$ cat src/rtl/vec_dot_accum.sv
// vec_dot_accum: registered element multiply, dot-product accumulate, result port.
// clk/rstn; valid_i,count_i,a_i,b_i in; result_o,result_valid_o,result_ready_i,overrun_o.
module vec_dot_accum #(
  parameter int DATA_W = 8,
  parameter int N_ELEM = 16,
  localparam int ACC_W = 2*DATA_W+5
) (
  input  logic              clk,
  input  logic              rstn,
  input  logic              valid_i,
  input  logic [4:0]        count_i,
  input  logic [DATA_W-1:0] a_i,
  input  logic [DATA_W-1:0] b_i,
  output logic [ACC_W-1:0]  result_o,
  output logic              result_valid_o,
  input  logic              result_ready_i,
  output logic              overrun_o
);

  localparam int PW = 2*DATA_W;
  localparam logic [4:0] LAST = 5'(N_ELEM-1);

  logic          in_range;
  logic          accept;
  logic [PW-1:0] mul;

  logic          p_valid;
  logic [PW-1:0] prod;
  logic [4:0]    tag;

  logic [ACC_W-1:0] acc;
  logic [ACC_W-1:0] acc_next;

  logic done;
  logic done_q;
  logic hs;
  logic load;

  assign in_range = {1'b0, count_i} < 6'(N_ELEM);
  assign accept   = valid_i && in_range;
  assign mul      = PW'(a_i) * PW'(b_i);

  // Index 0 always starts a fresh sum,
  // discarding any partial vector.
  assign acc_next = (tag == 5'd0)
                  ? ACC_W'(prod)
                  : acc + ACC_W'(prod);

  assign done = p_valid && (tag == LAST);
  assign hs   = result_valid_o && result_ready_i;

  // Completed sum sits in acc for one cycle;
  // it is offered to the result port then.
  assign load = done_q &&
                (!result_valid_o || result_ready_i);

  always_ff @(posedge clk) begin
    if (!rstn) begin
      p_valid        <= 1'b0;
      prod           <= '0;
      tag            <= '0;
      acc            <= '0;
      done_q         <= 1'b0;
      result_o       <= '0;
      result_valid_o <= 1'b0;
      overrun_o      <= 1'b0;
    end else begin
      p_valid <= accept;
      if (accept) begin
        prod <= mul;
        tag  <= count_i;
      end

      if (p_valid)
        acc <= acc_next;
      done_q <= done;

      if (load) begin
        result_o       <= acc;
        result_valid_o <= 1'b1;
      end else if (hs) begin
        result_valid_o <= 1'b0;
      end

      if (done_q && result_valid_o &&
          !result_ready_i)
        overrun_o <= 1'b1;
    end
  end

endmodule

$ cat config.mk
export PLATFORM = ihp-sg13g2
export DESIGN_NAME = vec_dot_accum
export DESIGN_NICKNAME = d
export VERILOG_FILES = /design/src/rtl/vec_dot_accum.sv
export SDC_FILE = /design/constraint.sdc
export NUM_CORES = 1
export LEC_CHECK = 0
export BUFFER_PORTS_ARGS = -buffer_cell sg13g2_buf_2
export CORE_MARGIN = 25
export CORE_UTILIZATION = 30
export CTS_BUF_LIST = sg13g2_buf_8
export DETAILED_ROUTE_END_ITERATION = 10
export REMOVE_ABC_BUFFERS = 1
export SYNTH_ARGS = -nofsm -noshare
export SYNTH_HDL_FRONTEND = slang
export SYNTH_SLANG_ARGS = --single-unit
$ cat constraint.sdc
create_clock -name clk -period 2.8 [get_ports clk]
set_input_delay 0.28 -clock clk [delete_from_list [all_inputs] [get_ports clk]]
set_output_delay 0.28 -clock clk [all_outputs]
set_load 0.01 [all_outputs]
==> results of run 1 <==
==> Yosys cell counts (all sizes together) <==
cell    number
or4          2
o21ai       88
a21o        22
a21oi       76
xnor2       69
xor2        27
nor2       101
and4         3
and2        42
or3          1
inv         36
tiehi        1
dfrbpq      67
nand2      122
nand3b       5
mux2        21
nor4         5
nor2b       15
and3         5
nand2b       9
a22oi       20
nand3       19
nand4       12
a221oi      12
nor3        26
or2         17
buf         78
==> cells by family after synthesis <==
group,Yosys count
AOI/OAI and AO/OA,218
xor gates and xnor gates,96
buffers and inverters,114
DFF,67
muxes,21
other,1
and+or+nand+nor,384
==> through the flow <==
stage	instances	hold WS [ns]	area, um^2	power (W)
2_1_floorplan	889	0.262	11100	0.00210
3_5_place_dp	991	0.276	12000	0.00228
5_1_grt	1021	0.222	12400	0.00318
3_3_place_gp	991	0.277	12000	0.00227
6_report	1021	0.225	12400	0.00301
4_1_cts	1021	0.219	12400	0.00303
==> state kept, by name, summed over array words and instances, names as in the netlist <==
signal and flops:
acc 21, result_o 21, prod 16, tag 5
done_q 1, overrun_o 1, p_valid 1, result_valid_o 1
==> worst max-delay path, cell delays in order <==
cell	delay (ns)
buf_2	0.07
buf_1	0.15
nand2_1	0.13
and2_1	0.10
o21ai_1	0.25
a221oi_1	0.14
nor4_1	0.23
xor2_1	0.17
o21ai_1	0.19
nand4_1	0.18
and4_1	0.15
o21ai_1	0.13
a21o_2	0.15
a21oi_2	0.05
nand3b_1	0.10
a21oi_1	0.08
==> final cells by class <==
class	instances	share of cell area [%]
multi-input cells	719	57.6
flip-flops and latches	67	26.4
repair buffers	102	6.69
tie cells	67	3.91
clock buffers	17	3.23
inverters	36	1.58
clock inverters	13	0.569
==> where the power goes <==
group | internal [W] | switching (W) | total (W)
logic | 0.000363 | 0.000490 | 0.000853
clock network | 0.000455 | 0.000280 | 0.000737
registers | 0.00137 | 0.0000508 | 0.00142
==> metal layers <==
| layer | up-vias | global-route usage (%) | share of wire, % |
|---|---|---|---|
| Metal2 | 2558 | 10.6 | 53 |
| Metal4 | 0 | 0 | 1.3 |
| Metal3 | 60 | 7.70 | 46 |
| Metal5 | - | 0 | 0 |
| Metal1 | 3216 | - | - |
==> how the worst max path moves through the flow <==
stage / end / slack, ns / cells after the start
2_1_floorplan: prod[14]$_SDFFE_PN0P_ / 0.55 / 15
3_3_place_gp: prod[14]$_SDFFE_PN0P_ / 0.18 / 16
3_5_place_dp: prod[14]$_SDFFE_PN0P_ / 0.1 / 17
4_1_cts: prod[14]$_SDFFE_PN0P_ / 0.34 / 17
5_1_grt: acc[10]$_SDFFE_PN0P_ / 0.02 / 14
6_report: prod[14]$_SDFFE_PN0P_ / 0.33 / 16
==> flow_summary.toml, run 1 <==
[clocking]
post-cts-setup-buffer-count = 0
htreeDepth = 4
cts_hold_buf = 0
clkTransAtPathRegs_ns = 0.03
clk_latency_ns = 0.23
cts_resized = 0
clkSinkCount = 67
cts_buffer_depth = 2
cts_buffers = 17
root_buffer = "buf_8"
cts_tree = "done"

[place]
gp_congestion = 0.494
pre_cts_ws_ns = 0.0988
dp_hpwl_um = 16900
io_buffers = 47

[route]
antenna_left = 0
wirelength_um = 20700
via_per_inst = 5.71
wl_metal2_um = 10900
wl_metal3_um = 9500
routedWlPerCell_um = 20.3
drc = 0
vias = 5834
drt_pass1_iterations = 4
metal4WireLength_um = 276
drt_iter0_drc = 267

[sta]
finClkSkew_ns = 0.00790
finalSetupTns_ns = 0
hold_viol = 0
rsz0062_at_grt = "no"
drv_slew = 0
period_needed_ns = 2.47
worst_pin_slew_ns = 0.759
drv_fanout = 1
period_share_pct = 88.3
slew_headroom_pct = 69.7
setup_ws_ns = 0.327
setup_viol = 0
max_freq_mhz = 404

[finish]
seq_area_mm2 = 0.00328
drive_gt1_share_pct = 7.93
final_common_cell = "nand2_1"
multi_input_area_mm2 = 0.00716
final_util_pct = 33.2
fin_nets = 1035
num-fill-cells = 2569
final_cell_mix = "117 x nand2_1, 100 x nor2_1, 88 x o21ai_1, 72 x a21oi_1, 69 x xnor2_1"
antenna_cells = 0
area_growth_syn_to_layout_pct = 8.94

[yosys]
syn_area_mm2 = 0.0114
synth_area_leaders = "dfrbpq_1 29%, xnor2_1 8.8%, nand2_1 7.4%, o21ai_1 7.0%, nor2_1 6.4%"
yosys.area.top_type_share_pct = 28.8
yosys.area_share.simple_pct = 28.1
ys_ff_latch = 67
yosysSeqAreaShare_pct = 28.8
synthDistinctLibCells = 37
synth_top_area_cell = "dfrbpq_1"
synth_comb_area_leader = "simple AND/OR/NAND/NOR gates"
synth_warnings = 1
syn_avg_cell_area_um2 = 12.7
synth.area.mux_share_pct = 3.34
synth-compound-area-share_pct = 19.1
synthCells = 901
synthXorXnorAreaFrac_pct = 12.2

[setup_path]
worstPathArrival_ns = 2.58
cp_max_fo = 8
timing.rr.end = "acc[15]$_SDFFE_PN0P_"
cp-startpoint = "a_i[1]"
required_ns = 2.90
rrSetupSlack_ns = 0.35
path_class = "in2reg"
r2r-start = "acc[0]$_SDFFE_PN0P_"
worstRegToRegCells = 15
endpoint_kind = "flop"
worst_setup_path_start_kind = "input port"

[global_route]
grtUsageTotal_pct = 4.49
grt_max_degree = 17
overflow = 0
antenna_found_initial = 0
grt_pass1_wl_um = 33400
grt_pass1_vias = 5754

[die]
nWellTaps = 0
rows = 51
initial_core_util_pct = 30.4
fp.dieH_um = 245
core_mm2 = 0.0375
die_w_um = 245
ios = 48
dieArea_mm2 = 0.0600

[job]
maxCapViolCount = 0

[power_and_ir_drop]
p_per_area_mw_per_mm2 = 242
ir_worst_vdd_mv = 4.59
p_leak_nw = 1600

[worst_hold_path]
hold_path_end = "tag[2]$_SDFFE_PN0P_"
holdPathStages = 3
hold_class = "in2reg"
hold_start = "count_i[2]"

[run_status]
status = "finished, violations left"
violations = "max-fanout violations"
Power figures use the tool's default switching activity.
==> run 2: changes to the inputs <==
RECOVER_POWER = 50   (was unset)
==> flow_summary.toml, run 2 (synthesized netlist as in run 1, its figures left out) <==
[setup_path]
cp_max_fo = 8
worstRegToRegCells = 15
worstPathArrival_ns = 2.58
timing.rr.end = "acc[15]$_SDFFE_PN0P_"
worst_setup_path_start_kind = "input port"
endpoint_kind = "flop"
rrSetupSlack_ns = 0.35
worstSetupEndpoint = "prod[14]$_SDFFE_PN0P_"
required_ns = 2.90
r2r-start = "acc[0]$_SDFFE_PN0P_"
path_class = "in2reg"
cp-startpoint = "a_i[1]"

[route]
drt_iter0_drc = 251
vias = 5836
drc = 0
routedWlPerCell_um = 20.3
metal4WireLength_um = 276
wl_metal2_um = 10900
wirelength_um = 20700
wl_metal3_um = 9480
antenna_left = 0
via_per_inst = 5.72
drt_pass1_iterations = 4

[place]
dpl_cell_area_mm2 = 0.0120
io_buffers = 47
pre_cts_ws_ns = 0.0988
gp_congestion = 0.494
dp_hpwl_um = 16900

[global_route]
grt_pass1_wl_um = 33400
grt_max_degree = 17
antenna_found_initial = 0
grt_pass1_vias = 5754
grtUsageTotal_pct = 4.49
overflow = 0

[run_status]
status = "finished, violations left"
violations = "max-fanout violations"

[sta]
setup_viol = 0
period_share_pct = 88.4
period_needed_ns = 2.47
drv_fanout = 1
slew_headroom_pct = 69.7
max_freq_mhz = 404
finalSetupTns_ns = 0
setup_ws_ns = 0.326
whs_ns = 0.225
hold_viol = 0
finClkSkew_ns = 0.00812
rsz0062_at_grt = "no"
worst_pin_slew_ns = 0.759
drv_slew = 0

[clocking]
post-cts-setup-buffer-count = 0
cts_buffers = 17
clkTransAtPathRegs_ns = 0.03
cts_buffer_depth = 2
cts_hold_buf = 0
cts_tree = "done"
clk_latency_ns = 0.23
cts_resized = 0
htreeDepth = 4
root_buffer = "buf_8"
clkSinkCount = 67

[finish]
postLayoutCellArea_mm2 = 0.0124
drive_gt1_share_pct = 5.39
num-fill-cells = 2584
area_growth_syn_to_layout_pct = 8.51
final_cell_mix = "117 x nand2_1, 100 x nor2_1, 88 x o21ai_1, 77 x buf_1, 72 x a21oi_1"
reg_top3 = "acc (21), result_o (21), prod (16)"
antenna_cells = 0
fin_nets = 1035
final_common_cell = "nand2_1"

[die]
dieArea_mm2 = 0.0600
core_mm2 = 0.0375
initial_core_util_pct = 30.4
fp.dieH_um = 245
die_w_um = 245
ios = 48
rows = 51
nWellTaps = 0

[power_and_ir_drop]
ir_worst_vdd_mv = 3.79
total_power_w = 0.00301
p_leak_nw = 1600
p_per_area_mw_per_mm2 = 243

[worst_hold_path]
hold_class = "in2reg"

[job]
maxCapViolCount = 0
-- run 2: cell count changes in the layout (fill, tap and decap cells not counted) --
cell | previous run | this run
buf_1 | 52 | 77
buf_2 | 50 | 25
nor2b_1 | 13 | 14
nor2b_2 | 2 | 1
-- run 2: layer usage --
| metal | global-route usage [%] | share of wire (%) | up-vias |
|---|---|---|---|
| Metal1 | - | - | 3217 |
| Metal2 | 10.6 | 53 | 2559 |
| Metal3 | 7.70 | 46 | 60 |
| Metal4 | 0 | 1.3 | 0 |
| Metal5 | 0 | 0 | - |
-- run 2: area by class of cell --
| cell class | count | area, um^2 | share of cell area (%) |
|---|---|---|---|
| clock buffer | 17 | 401 | 3.24 |
| sequential | 67 | 3280 | 26.5 |
| timing repair buffer | 102 | 786 | 6.35 |
| tie | 67 | 486 | 3.93 |
| clock inverter | 13 | 70.8 | 0.572 |
| multi-input combinational | 719 | 7160 | 57.8 |
| inverter | 36 | 196 | 1.58 |
-- run 2: power by group --
group	switching, W	internal [W]
Combinational	0.000490	0.000362
Sequential	0.0000508	0.00137
Clock	0.000280	0.000455
-- run 2: worst min path at each step --
stage                        endpoint                   start  cells past startpoint  slack [ns]
2_1_floorplan       done_q$_SDFF_PN0_     tag[4]$_SDFFE_PN0P_                      1        0.26
3_3_place_gp   overrun_o$_SDFFE_PN0P_  overrun_o$_SDFFE_PN0P_                      2        0.28
3_5_place_dp   overrun_o$_SDFFE_PN0P_  overrun_o$_SDFFE_PN0P_                      2        0.28
4_1_cts           tag[2]$_SDFFE_PN0P_              count_i[2]                      3        0.22
5_1_grt           tag[1]$_SDFFE_PN0P_              count_i[1]                      3        0.22
6_report          tag[2]$_SDFFE_PN0P_              count_i[2]                      3        0.22
-- run 2: per-stage QoR --
step,utilization (%),cells
after floorplan,-,889
after global placement,31.9,991
after detailed placement,31.9,991
after CTS,33.2,1021
after global routing,33.0,1021
final,33.0,1021
-- run 2: worst max-delay path: stages --
cell	delay, ns
buf_2	0.07
buf_1	0.15
nand2_1	0.13
and2_1	0.10
o21ai_1	0.25
a221oi_1	0.14
nor4_1	0.23
xor2_1	0.17
o21ai_1	0.19
nand4_1	0.18
and4_1	0.15
o21ai_1	0.13
a21o_2	0.15
a21oi_2	0.05
nand3b_1	0.10
a21oi_1	0.08
